## config.mk

```make
export PLATFORM = asap7
export DESIGN_NAME = pc_fetch_unit
export DESIGN_NICKNAME = d
export VERILOG_FILES = /design/src/rtl/pc_fetch_unit.sv
export SDC_FILE = /design/constraint.sdc
export NUM_CORES = 1
export LEC_CHECK = 0
export BUFFER_PORTS_ARGS = -buffer_cell BUFx2_ASAP7_75t_R
export CORE_AREA = 1 1 13.1 13.3
export CORNER = WC
export CTS_BUF_LIST = BUFx2_ASAP7_75t_R
export DETAILED_ROUTE_END_ITERATION = 8
export DIE_AREA = 0 0 14.1 14.3
export PLACE_DENSITY = 0.84
export REMOVE_ABC_BUFFERS = 1
export SYNTH_ARGS = -nofsm -noshare
export SYNTH_HDL_FRONTEND = slang
export SYNTH_SLANG_ARGS = --single-unit
```

## constraint.sdc

```tcl
# times in ps, capacitances in fF
create_clock -name clk -period 1085 [get_ports clk]
set_input_delay 217 -clock clk [delete_from_list [all_inputs] [get_ports clk]]
set_output_delay 217 -clock clk [all_outputs]
set_load 2 [all_outputs]
```

## src/rtl/pc_fetch_unit.sv

```systemverilog
// rtl/pc_fetch_unit.sv - PC, fetch/exec sequencing, branch resolution and carry flag
// Optional misaligned-target trap enabled by defining PC_MISALIGN_TRAP_EN.
module pc_fetch_unit #(
    parameter logic [31:0] RESET_PC = 32'h0000_0000
) (
    input  logic        clk,
    input  logic        rst,
    input  logic [3:0]  brOp,
    input  logic [21:0] label,
    input  logic [31:0] rsData,
    input  logic        aluCarry,
    input  logic        flagWe,
    input  logic        halt,
    input  logic        hold,
    output logic [31:0] instrAddr,
    output logic        fetchEn,
    output logic        commit,
    output logic [31:0] linkAddr,
    output logic        carryFlag,
    output logic        halted,
    output logic        misalign
);
    typedef enum logic [1:0] {
        FETCH = 2'd0,
        EXEC  = 2'd1,
        HALT  = 2'd2
    } fetchStateT;

    localparam logic [3:0] OP_B    = 4'd1;
    localparam logic [3:0] OP_BR   = 4'd2;
    localparam logic [3:0] OP_BLTZ = 4'd3;
    localparam logic [3:0] OP_BZ   = 4'd4;
    localparam logic [3:0] OP_BNZ  = 4'd5;
    localparam logic [3:0] OP_BL   = 4'd6;
    localparam logic [3:0] OP_BCY  = 4'd7;
    localparam logic [3:0] OP_BNCY = 4'd8;

    fetchStateT  state;
    fetchStateT  stateNext;
    logic [31:0] pcPlus4;
    logic [31:0] relTarget;
    logic [31:0] rawTarget;
    logic [31:0] target;
    logic [31:0] pcNext;
    logic        taken;
    logic        trap;

    assign pcPlus4   = instrAddr + 32'd4;
    assign linkAddr  = pcPlus4;
    assign relTarget = pcPlus4 + {{8{label[21]}}, label, 2'b00};
    assign rawTarget = (brOp == OP_BR) ? rsData : relTarget;

    // Conditional kinds see the carry registered before this commit.
    always_comb begin
        taken = 1'b0;
        case (brOp)
            OP_B, OP_BR, OP_BL: taken = 1'b1;
            OP_BLTZ:            taken = rsData[31];
            OP_BZ:              taken = (rsData == 32'd0);
            OP_BNZ:             taken = (rsData != 32'd0);
            OP_BCY:             taken = carryFlag;
            OP_BNCY:            taken = ~carryFlag;
            default:            taken = 1'b0;
        endcase
    end

`ifdef PC_MISALIGN_TRAP_EN
    assign trap   = taken & (rawTarget[1:0] != 2'b00);
    assign target = rawTarget;
`else
    assign trap   = 1'b0;
    assign target = rawTarget & ~32'd3;
`endif

    always_comb begin
        stateNext = state;
        fetchEn   = 1'b0;
        commit    = 1'b0;
        halted    = 1'b0;
        pcNext    = instrAddr;
        case (state)
            FETCH: begin
                fetchEn   = 1'b1;
                stateNext = EXEC;
            end
            EXEC: begin
                if (!hold) begin
                    commit = 1'b1;
                    // Halt and trapped branches leave the PC on the faulting instruction.
                    if (halt || trap) begin
                        stateNext = HALT;
                    end else begin
                        stateNext = FETCH;
                        pcNext    = taken ? target : pcPlus4;
                    end
                end
            end
            HALT: begin
                halted = 1'b1;
            end
            default: begin
                stateNext = FETCH;
            end
        endcase
    end

    always_ff @(posedge clk or negedge rst) begin
        if (!rst) begin
            state     <= FETCH;
            instrAddr <= RESET_PC;
            carryFlag <= 1'b0;
        end else begin
            state     <= stateNext;
            instrAddr <= pcNext;
            if (commit && flagWe) begin
                carryFlag <= aluCarry;
            end
        end
    end

`ifdef PC_MISALIGN_TRAP_EN
    logic misalignReg;

    always_ff @(posedge clk or negedge rst) begin
        if (!rst) begin
            misalignReg <= 1'b0;
        end else if (commit && trap) begin
            misalignReg <= 1'b1;
        end
    end

    assign misalign = misalignReg;
`else
    assign misalign = 1'b0;
`endif

endmodule

```

==> results.sh, run 1 <==
export IMPL_grt_first_pass_wirelength_um=3440
export IMPL_synth_seq_area_share=0.150
export IMPL_p_switching_mw=0.205
export IMPL_drv_cap=0
export IMPL_ys_ff_latch=33
export IMPL_hold_viol=0
export IMPL_min_path_cells=1
export IMPL_vias=7721
export IMPL_slowest_delay_ps=164
export IMPL_cts_hold_buffers=0
export IMPL_critPathLaunchType="register"
export IMPL_grt_pass1_vias=6964
export IMPL_cp_top_family="simple AND/OR/NAND/NOR gates"
export IMPL_drive_above_1_share=0.483
export IMPL_hold_class="register to register"
export IMPL_mostFrequentLayoutCell="BUFx2"
export IMPL_combPwrFrac=0.798
export IMPL_dieWidth_um=14.1
export IMPL_final_cell_mix="139 x BUFx2, 67 x INVx1, 59 x XNOR2x2, 56 x AO21x1, 53 x OA21x2"
export IMPL_yosysWarnings=1
export IMPL_period_minus_slack_ps=970
export IMPL_diodes=0
export IMPL_wl_per_cell_um=2.45
export IMPL_crit_type="register to output port"
export IMPL_wl_um=2270
export IMPL_crit_path_end_kind="output port"
export IMPL_final_nets=900
export IMPL_grt_total_usage=0.133
export IMPL_area_delta_synth_final_pct=12.6
export IMPL_via_per_inst=8.35
export IMPL_reg2reg_to="instrAddr[24]$_DFFE_PN0P_"
export IMPL_numCtsBuffers=5
export IMPL_syn_area_um2=83.4
export IMPL_maxSlewViolCount=0
export IMPL_clkSinkCount=33
export IMPL_grt_overflow=0
export IMPL_htree_levels=2
export IMPL_rrSetupSlack_ps=143
export IMPL_drt_iter0_drc=194
export IMPL_hp_start="state[0]$_DFFE_PN0P_"
export IMPL_port_buffers=127
export IMPL_timing_hold_ws_ps=112
export IMPL_dieArea_um2=202
export IMPL_worstPathRequired_ps=868
export IMPL_hpwl_um=1780
export IMPL_layout_cells_non_filler=925
export IMPL_synthFlopType="DFFASRHQNx1"
export IMPL_swShare=0.461
export IMPL_fin_tns_setup_ps=0
export IMPL_crit_chain="OR5x1 -> OR4x1 -> BUFx2 -> OA21x2 -> OR2x2 -> INVx1 -> BUFx2"
export IMPL_cp_max_fo=13
export IMPL_first_pass_iters=4
export IMPL_vdd_ir_drop_max_mv=1.21
export IMPL_route_detailed_drc=0
export IMPL_max_slew_margin=0.191
export IMPL_postRouteAntennaNets=0
export IMPL_cts_resized_gates=0
export IMPL_syn_area_per_cell_um2=0.118
export IMPL_fin_skew_ps=9.25
export IMPL_synth_cells=708
export IMPL_p_leak_nw=915
export IMPL_pwr_density_cell_nw_per_um2=4730
export IMPL_clockRootBuffer="BUFx2"
export IMPL_cts_max_path_buffers=2
export IMPL_p_int_mw=0.239
export IMPL_r2r_start="instrAddr[2]$_DFFE_PN0P_"
export IMPL_grt_max_degree=34
export IMPL_setup_viol=0
export IMPL_synth_cell_types=46
export IMPL_async_flop_share=1.00
export IMPL_fillCellCount=795
export IMPL_seq_power_share=0.163
export IMPL_min_to="state[0]$_DFFE_PN0P_"
export IMPL_start_util=0.570
export IMPL_period_share=0.894
export IMPL_tightest_slew_ps=259
export IMPL_p_clk_frac=0.039
export IMPL_ios=133
export IMPL_status="finished, final reports clean"
export IMPL_slowest_stage="DFFASRHQNx1"
export IMPL_fmaxAchievable_ghz=1.03
export IMPL_crit_top_cell="BUFx2"
export IMPL_cts_tree="built"
export IMPL_rsz0062_at_grt="false"
export IMPL_cts_setup_buffers=0
export IMPL_clk_latency_ps=88
export IMPL_fin_area_um2=93.9
export IMPL_placed_area_um2=93.2
export IMPL_dp_cells=917
export IMPL_critPathBufInv=3
export IMPL_core_um2=146
export IMPL_r2r_cells=12
export IMPL_arrival_ps=753
export IMPL_die_y_um=14.3
export IMPL_clkSlewWorstSetupHoldPaths_ps=63
export IMPL_place_congestion=0.610
export IMPL_core_rowCount=45
-- state kept, by name, summed over array words and instances (netlist names) --
signal / count
instrAddr: 30
carryFlag: 1
state: 2
-- layer usage --
metal / wire, µm / global-route usage
M4: 336 / 0.0379
M5: 85 / 0.0384
M6: 0 / 0
M3: 1140 / 0.274
M2: 703 / 0.291
M7: 0 / 0
-- area by class of cell --
class / count / area (µm²) / area share
Tie cell: 38 / 1.66 / 0.0177
Timing Repair Buffer: 134 / 9.77 / 0.104
Sequential cell: 33 / 12.5 / 0.133
Multi-Input combinational cell: 555 / 63.7 / 0.679
Tap cell: 90 / 2.62 / 0.0280
Clock buffer: 5 / 0.365 / 0.00388
Clock inverter: 3 / 0.262 / 0.00280
Inverter: 67 / 2.93 / 0.0312
-- power groups by stage --
stage | Combinational [mW] | Sequential (mW) | Clock (mW)
global placement | 0.347 | 0.0720 | 0
detailed placement | 0.351 | 0.0726 | 0
floorplan | 0.286 | 0.0685 | 0
CTS | 0.352 | 0.0718 | 0.0171
global route | 0.367 | 0.0737 | 0.0179
finish | 0.355 | 0.0724 | 0.0172
-- kinds of logic after synthesis --
family | synth area share
simple gates | 0.292
fa+ha+maj | 0.0238
compound gates | 0.312
flops | 0.150
buf+inv | 0.0846
xor+xnor | 0.137
other cells | 0.00105
-- per-stage QoR --
step | power, mW | util | setup slack [ps]
after floorplan | 0.355 | - | 176
after CTS | 0.441 | 0.642 | 126
final | 0.444 | 0.642 | 115
after global routing | 0.459 | 0.642 | 99.1
after global placement | 0.419 | 0.637 | 175
after detailed placement | 0.424 | 0.637 | 165
-- synthesized netlist by cell type (4+ instances only) --
| library cell | count | area, µm² |
|---|---|---|
| INVx1 | 67 | 2.93 |
| XNOR2x2 | 59 | 9.46 |
| AO21x1 | 56 | 4.90 |
| OA21x2 | 53 | 5.41 |
| BUFx2 | 43 | 3.13 |
| OR3x1 | 42 | 3.67 |
| AND2x2 | 40 | 3.50 |
| DFFASRHQNx1 | 33 | 12.5 |
| OR2x2 | 30 | 2.62 |
| NOR2x1 | 28 | 2.45 |
| NAND2x1 | 25 | 2.19 |
| OA211x2 | 24 | 2.80 |
| AND3x1 | 21 | 1.84 |
| OR5x1 | 17 | 1.98 |
| OR4x1 | 16 | 1.63 |
| AOI21x1 | 14 | 1.63 |
| MAJx2 | 12 | 1.57 |
| OAI21x1 | 12 | 1.40 |
| AO221x1 | 11 | 1.60 |
| OA22x2 | 11 | 1.60 |
| XOR2x2 | 11 | 1.76 |
| AND4x1 | 9 | 0.919 |
| NOR3x1 | 9 | 1.44 |
| AOI211x1 | 7 | 1.22 |
| NAND3x1 | 7 | 1.12 |
| AO32x1 | 6 | 0.700 |
| OA31x2 | 5 | 1.09 |
| BUFx6f | 4 | 0.583 |
| OR4x2 | 4 | 0.467 |
-- how the worst max path moves through the flow --
stage                                         from                        end  slack, ps  cells after the start
after floorplan           instrAddr[2]$_DFFE_PN0P_  instrAddr[23]$_DFFE_PN0P_        176                     11
after global placement                  rsData[29]  instrAddr[13]$_DFFE_PN0P_        175                     12
after detailed placement  instrAddr[2]$_DFFE_PN0P_  instrAddr[24]$_DFFE_PN0P_        165                     12
after CTS                 instrAddr[2]$_DFFE_PN0P_               linkAddr[23]        126                      7
after global routing      instrAddr[2]$_DFFE_PN0P_               linkAddr[23]         99                      7
final                     instrAddr[2]$_DFFE_PN0P_               linkAddr[23]        115                      7
-- worst register-to-register path, stage by stage, from the launching register on --
cell         delay, ps
DFFASRHQNx1        164
OR5x1              146
OR4x1              111
BUFx2               75
OA21x2              52
XNOR2x2             49
OR2x2               43
OR5x1               72
OA21x2              48
OA21x2              41
XOR2x2              39
OA211x2             50
AOI21x1             20
(Power assumes the default switching activity.)
==> inputs of run 2 (changes only) <==
CELL_PAD_IN_SITES_DETAIL_PLACEMENT = 1   (was default)
CELL_PAD_IN_SITES_GLOBAL_PLACEMENT = 1   (was default)
CORE_AREA = 1 1 14.8 15   (was 1 1 13.1 13.3)
DIE_AREA = 0 0 15.8 16   (was 0 0 14.1 14.3)
PLACE_DENSITY = default   (was 0.84)
PLACE_DENSITY_LB_ADDON = 0.1   (was default)
==> run 2 against run 1 <==
Against the previous run:
- final cell count increased by 1.8%
- sequential share of layout area decreased by 0.10 points
- combinational power increased by 2%
- clock skew increased by 1.2 ps
- core utilization decreased by 14 points
- clock power increased by 3%
- maximum frequency increased by 3.5%
- wire length increased by 13%
- cell area increased by 0.78%
- non-clock buffer count increased by 5
- critical path depth decreased by 1
- worst setup slack improved by 32 ps
- critical endpoint is now linkAddr[25]
- largest cell class unchanged
- largest power group unchanged
==> results.sh, run 2 (synthesis results as in run 1) <==
export IMPL_status="finished, final reports clean"
export IMPL_largest_reg_flops=30
export IMPL_clockRootBuffer="BUFx2"
export IMPL_cts_max_path_buffers=2
export IMPL_grt_max_degree=34
export IMPL_start_util=0.440
export IMPL_hold_class="register to register"
export IMPL_vias=7506
export IMPL_route_detailed_drc=0
export IMPL_core_um2=190
export IMPL_m4_length_um=215
export IMPL_via_per_inst=7.97
export IMPL_dr_wl_m3_um=1330
export IMPL_cts_resized_gates=0
export IMPL_grt_total_usage=0.120
export IMPL_numCtsBuffers=5
export IMPL_cts_hold_buffers=0
export IMPL_dp_cells=934
export IMPL_p_leak_nw=922
export IMPL_max_slew_margin=0.128
export IMPL_crit_start="instrAddr[3]$_DFFE_PN0P_"
export IMPL_final_nets=905
export IMPL_clk_latency_ps=89
export IMPL_fillCellCount=1406
export IMPL_slowest_delay_ps=138
export IMPL_core_rowCount=51
export IMPL_port_buffers=127
export IMPL_area_delta_synth_final_pct=13.4
export IMPL_diodes=0
export IMPL_drv_cap=0
export IMPL_hpwl_um=2030
export IMPL_layout_setup_ws_ps=148
export IMPL_fmaxAchievable_ghz=1.07
export IMPL_maxSlewViolCount=0
export IMPL_fin_tns_setup_ps=0
export IMPL_hp_start="state[0]$_DFFE_PN0P_"
export IMPL_crit_chain="OR5x1 -> BUFx2 -> OR4x2 -> OR3x1 -> XNOR2x2 -> BUFx2"
export IMPL_layout_cells_non_filler=942
export IMPL_place_congestion=0.599
export IMPL_arrival_ps=720
export IMPL_wl_m2_um=937
export IMPL_first_pass_iters=4
export IMPL_hold_viol=0
export IMPL_drive_above_1_share=0.486
export IMPL_fin_skew_ps=10.5
export IMPL_dieArea_um2=253
export IMPL_dieWidth_um=15.8
export IMPL_cts_setup_buffers=0
export IMPL_pre_cts_ws_ps=187
export IMPL_setup_viol=0
export IMPL_final_cell_mix="143 x BUFx2, 67 x INVx1, 59 x XNOR2x2, 56 x AO21x1, 53 x OA21x2"
export IMPL_cp_max_fo=16
export IMPL_clkSinkCount=33
export IMPL_largest_registers="instrAddr (30), state (2), carryFlag (1)"
export IMPL_grt_overflow=0
export IMPL_rsz0062_at_grt="false"
export IMPL_vdd_ir_drop_max_mv=0.988
export IMPL_crit_top_cell="BUFx2"
export IMPL_period_minus_slack_ps=937
export IMPL_clkSlewWorstSetupHoldPaths_ps=65
export IMPL_grt_first_pass_wirelength_um=3850
export IMPL_regMostFlops="instrAddr"
export IMPL_crit_type="register to output port"
export IMPL_grt_pass1_vias=7127
export IMPL_drt_iter0_drc=171
export IMPL_wl_um=2570
export IMPL_period_share=0.864
export IMPL_pwr_density_cell_nw_per_um2=4740
export IMPL_ios=133
export IMPL_mostFrequentLayoutCell="BUFx2"
export IMPL_postRouteAntennaNets=0
export IMPL_timing_hold_ws_ps=112
export IMPL_crit_path_end_kind="output port"
export IMPL_slowest_stage="DFFASRHQNx1"
export IMPL_r2r_start="instrAddr[3]$_DFFE_PN0P_"
export IMPL_die_y_um=16
export IMPL_tightest_slew_ps=279
export IMPL_worstPathRequired_ps=868
export IMPL_cts_tree="built"
export IMPL_htree_levels=2
export IMPL_wl_per_cell_um=2.73
export IMPL_critPathLaunchType="register"
[run 2: per-stage QoR]
| stage | utilization | power [mW] | cell area, µm² |
|---|---|---|---|
| 3_3_place_gp | 0.496 | 0.426 | 94.0 |
| 6_report | 0.499 | 0.448 | 94.6 |
| 2_1_floorplan | - | 0.355 | 80.8 |
| 4_1_cts | 0.499 | 0.448 | 94.6 |
| 3_5_place_dp | 0.496 | 0.429 | 94.0 |
| 5_1_grt | 0.499 | 0.465 | 94.6 |
[run 2: power by group]
group / internal, mW / switching (mW) / total (mW) / leakage (nW)
combinational: 0.186 / 0.175 / 0.362 / 831
clock: 0.00496 / 0.0127 / 0.0177 / 8.96
sequential: 0.0480 / 0.0203 / 0.0684 / 82.0
total: 0.239 / 0.208 / 0.448 / 922
[run 2: cell type report]
cell class	instances	area [µm²]	area share
clock buffer	5	0.365	0.00385
sequential	33	12.5	0.132
timing repair buffer	139	10.1	0.107
tie	38	1.66	0.0176
multi-input combinational	555	63.7	0.674
tap	102	2.97	0.0314
clock inverter	3	0.262	0.00277
inverter	67	2.93	0.0310
[run 2: worst max-delay path, delay by kind of cell, from the launching register on]
family / cells / cell delay [ps]
DFF: 1 / 138
and+or+nand+nor: 3 / 289
buffers and inverters: 2 / 114
xor gates and xnor gates: 1 / 82
[run 2: path summary, 6_finish.rpt]
| check | end | slack, ps | depth (start not counted) |
|---|---|---|---|
| max in group asynchronous | instrAddr[14]$_DFFE_PN0P_ | 844 | 1 |
| min reg2reg | state[0]$_DFFE_PN0P_ | 112 | 1 |
| min | state[0]$_DFFE_PN0P_ | 112 | 1 |
| min in group asynchronous | state[1]$_DFFE_PN0P_ | 168 | 1 |
| max reg2reg | instrAddr[30]$_DFFE_PN0P_ | 182 | 12 |
| max | linkAddr[25] | 148 | 6 |
[run 2: routing by layer]
layer,up-vias,part of all wire,track usage
M6,0,0,0
M7,-,0,0
M1,2757,-,-
M2,4233,0.37,0.258
M5,0,0.033,0.0291
M4,81,0.084,0.0281
M3,435,0.52,0.262
==> inputs of run 3 (changes only) <==
BUFFER_PORTS_ARGS = default   (was -buffer_cell BUFx2_ASAP7_75t_R)
CORE_AREA = 1 1 13.9 14.1   (was 1 1 14.8 15)
DIE_AREA = 0 0 14.9 15.1   (was 0 0 15.8 16)
DONT_BUFFER_PORTS = 1   (was default)
==> run 3 against run 2 <==
Against the previous run:
- maximum frequency increased by 3.2%
- hold slack got worse by 26 ps
- worst setup slack improved by 29 ps
- sequential cell count unchanged
- clock skew shrank 1.2 ps
- wire length decreased by 5.5%
- power fell by 8.0%
- highest routed layer unchanged
==> results.sh, run 3 (synthesis results as in run 1) <==
export IMPL_status="finished, final reports clean"
export IMPL_wl_um=2430
export IMPL_htree_levels=2
export IMPL_numCtsBuffers=5
export IMPL_area_delta_synth_final_pct=1.70
export IMPL_reg2reg_to="instrAddr[30]$_DFFE_PN0P_"
export IMPL_setup_viol=0
export IMPL_regMostFlops="instrAddr"
export IMPL_port_buffers=0
export IMPL_via_per_inst=8.73
export IMPL_diodes=0
export IMPL_postRouteAntennaNets=0
export IMPL_fin_tns_setup_ps=0
export IMPL_cts_setup_buffers=0
export IMPL_hpwl_um=1910
export IMPL_place_congestion=0.592
export IMPL_crit_path_end_kind="register"
export IMPL_dieArea_um2=225
export IMPL_r2r_start="instrAddr[6]$_DFFE_PN0P_"
export IMPL_route_detailed_drc=0
export IMPL_crit_type="register to register"
export IMPL_first_pass_iters=4
export IMPL_fmaxAchievable_ghz=1.10
export IMPL_slowest_stage="DFFASRHQNx1"
export IMPL_p_leak_nw=789
export IMPL_final_nets=774
export IMPL_dieWidth_um=14.9
export IMPL_drt_iter0_drc=187
export IMPL_clockRootBuffer="BUFx2"
export IMPL_dp_cells=797
export IMPL_clkSinkCount=33
export IMPL_crit_chain="OR5x1 -> BUFx2 -> OR4x2 -> OR3x1 -> XNOR2x2 -> OR4x1 -> AO21x1 -> AO32x1 -> AO21x1 -> XNOR2x1 -> AO21x1 -> AO221x1"
export IMPL_maxSlewViolCount=0
export IMPL_arrival_ps=970
export IMPL_hold_class="input port to asynchronous set/reset pin"
export IMPL_fillCellCount=1187
export IMPL_grt_max_degree=36
export IMPL_die_y_um=15.1
export IMPL_vdd_ir_drop_max_mv=0.955
export IMPL_start_util=0.501
export IMPL_pwr_density_cell_nw_per_um2=4860
export IMPL_grt_first_pass_wirelength_um=3620
export IMPL_ios=133
export IMPL_clk_latency_ps=89
export IMPL_mostFrequentLayoutCell="INVx1"
export IMPL_rsz0062_at_grt="false"
export IMPL_grt_total_usage=0.128
export IMPL_r2r_cells=12
export IMPL_drive_above_1_share=0.391
export IMPL_cp_max_fo=16
export IMPL_cts_resized_gates=0
export IMPL_clkSlewWorstSetupHoldPaths_ps=63
export IMPL_rrSetupSlack_ps=176
export IMPL_largest_reg_flops=30
export IMPL_slowest_delay_ps=144
export IMPL_vias=7029
export IMPL_layout_cells_non_filler=805
export IMPL_core_um2=167
export IMPL_critPathLaunchType="register"
export IMPL_grt_overflow=0
export IMPL_fin_skew_ps=9.25
export IMPL_tightest_slew_ps=238
export IMPL_drv_cap=0
export IMPL_period_share=0.837
export IMPL_cts_tree="built"
export IMPL_cts_max_path_buffers=2
export IMPL_cts_hold_buffers=0
export IMPL_wl_per_cell_um=3.01
export IMPL_largest_registers="instrAddr (30), state (2), carryFlag (1)"
export IMPL_core_rowCount=48
export IMPL_period_minus_slack_ps=909
export IMPL_worstPathRequired_ps=1147
export IMPL_final_cell_mix="67 x INVx1, 59 x XNOR2x2, 56 x AO21x1, 53 x OA21x2, 42 x OR3x1"
export IMPL_crit_top_cell="AO21x1"
export IMPL_hold_viol=0
export IMPL_max_slew_margin=0.256
export IMPL_grt_pass1_vias=6533
run 3: layout make-up:
class | count | area [µm²] | share of cell area
tie cells | 38 | 1.66 | 0.0196
inverters | 67 | 2.93 | 0.0346
flip-flops and latches | 33 | 12.5 | 0.147
multi-input cells | 555 | 63.7 | 0.752
clock buffers | 5 | 0.365 | 0.00430
repair buffers | 8 | 0.598 | 0.00705
well taps | 96 | 2.80 | 0.0330
clock inverters | 3 | 0.204 | 0.00241
run 3: worst max-delay path by stage:
stage | start | to | slack (ps) | depth (start not counted)
global placement | instrAddr[6]$_DFFE_PN0P_ | instrAddr[30]$_DFFE_PN0P_ | 198 | 12
CTS | instrAddr[6]$_DFFE_PN0P_ | instrAddr[30]$_DFFE_PN0P_ | 178 | 12
detailed placement | instrAddr[6]$_DFFE_PN0P_ | instrAddr[30]$_DFFE_PN0P_ | 191 | 12
floorplan | instrAddr[2]$_DFFE_PN0P_ | instrAddr[23]$_DFFE_PN0P_ | 176 | 11
global route | instrAddr[6]$_DFFE_PN0P_ | instrAddr[30]$_DFFE_PN0P_ | 159 | 12
finish | instrAddr[6]$_DFFE_PN0P_ | instrAddr[30]$_DFFE_PN0P_ | 176 | 12
run 3: critical path, delay by kind of cell, from the launching register on:
family	cells	cell delay [ps]
simple gates	4	348
flops	1	144
xor+xnor	2	98
buf+inv	1	61
compound gates	5	220
run 3: stage by stage:
stage / instance area, µm² / setup WS [ps] / power, mW / hold WS [ps] / util
after floorplan: 80.8 / 176 / 0.355 / 108 / -
after global placement: 84.2 / 198 / 0.392 / 111 / 0.506
after detailed placement: 84.2 / 191 / 0.396 / 111 / 0.506
after CTS: 84.8 / 178 / 0.413 / 81.4 / 0.509
after global routing: 84.8 / 159 / 0.429 / 76.6 / 0.509
final: 84.8 / 176 / 0.413 / 86.1 / 0.509
run 3: routing by layer:
metal | up-vias | GRT usage | wire [µm]
M7 | - | 0 | 0
M6 | 0 | 0 | 0
M4 | 95 | 0.0527 | 311
M3 | 510 | 0.270 | 1180
M2 | 3929 | 0.265 | 837
M1 | 2495 | - | -
M5 | 0 | 0.0323 | 101
run 3: power breakdown:
part | total (mW) | internal [mW] | switching, mW
sequential | 0.0717 | 0.0480 | 0.0236
clock | 0.0167 | 0.00455 | 0.0121
combinational | 0.324 | 0.163 | 0.161
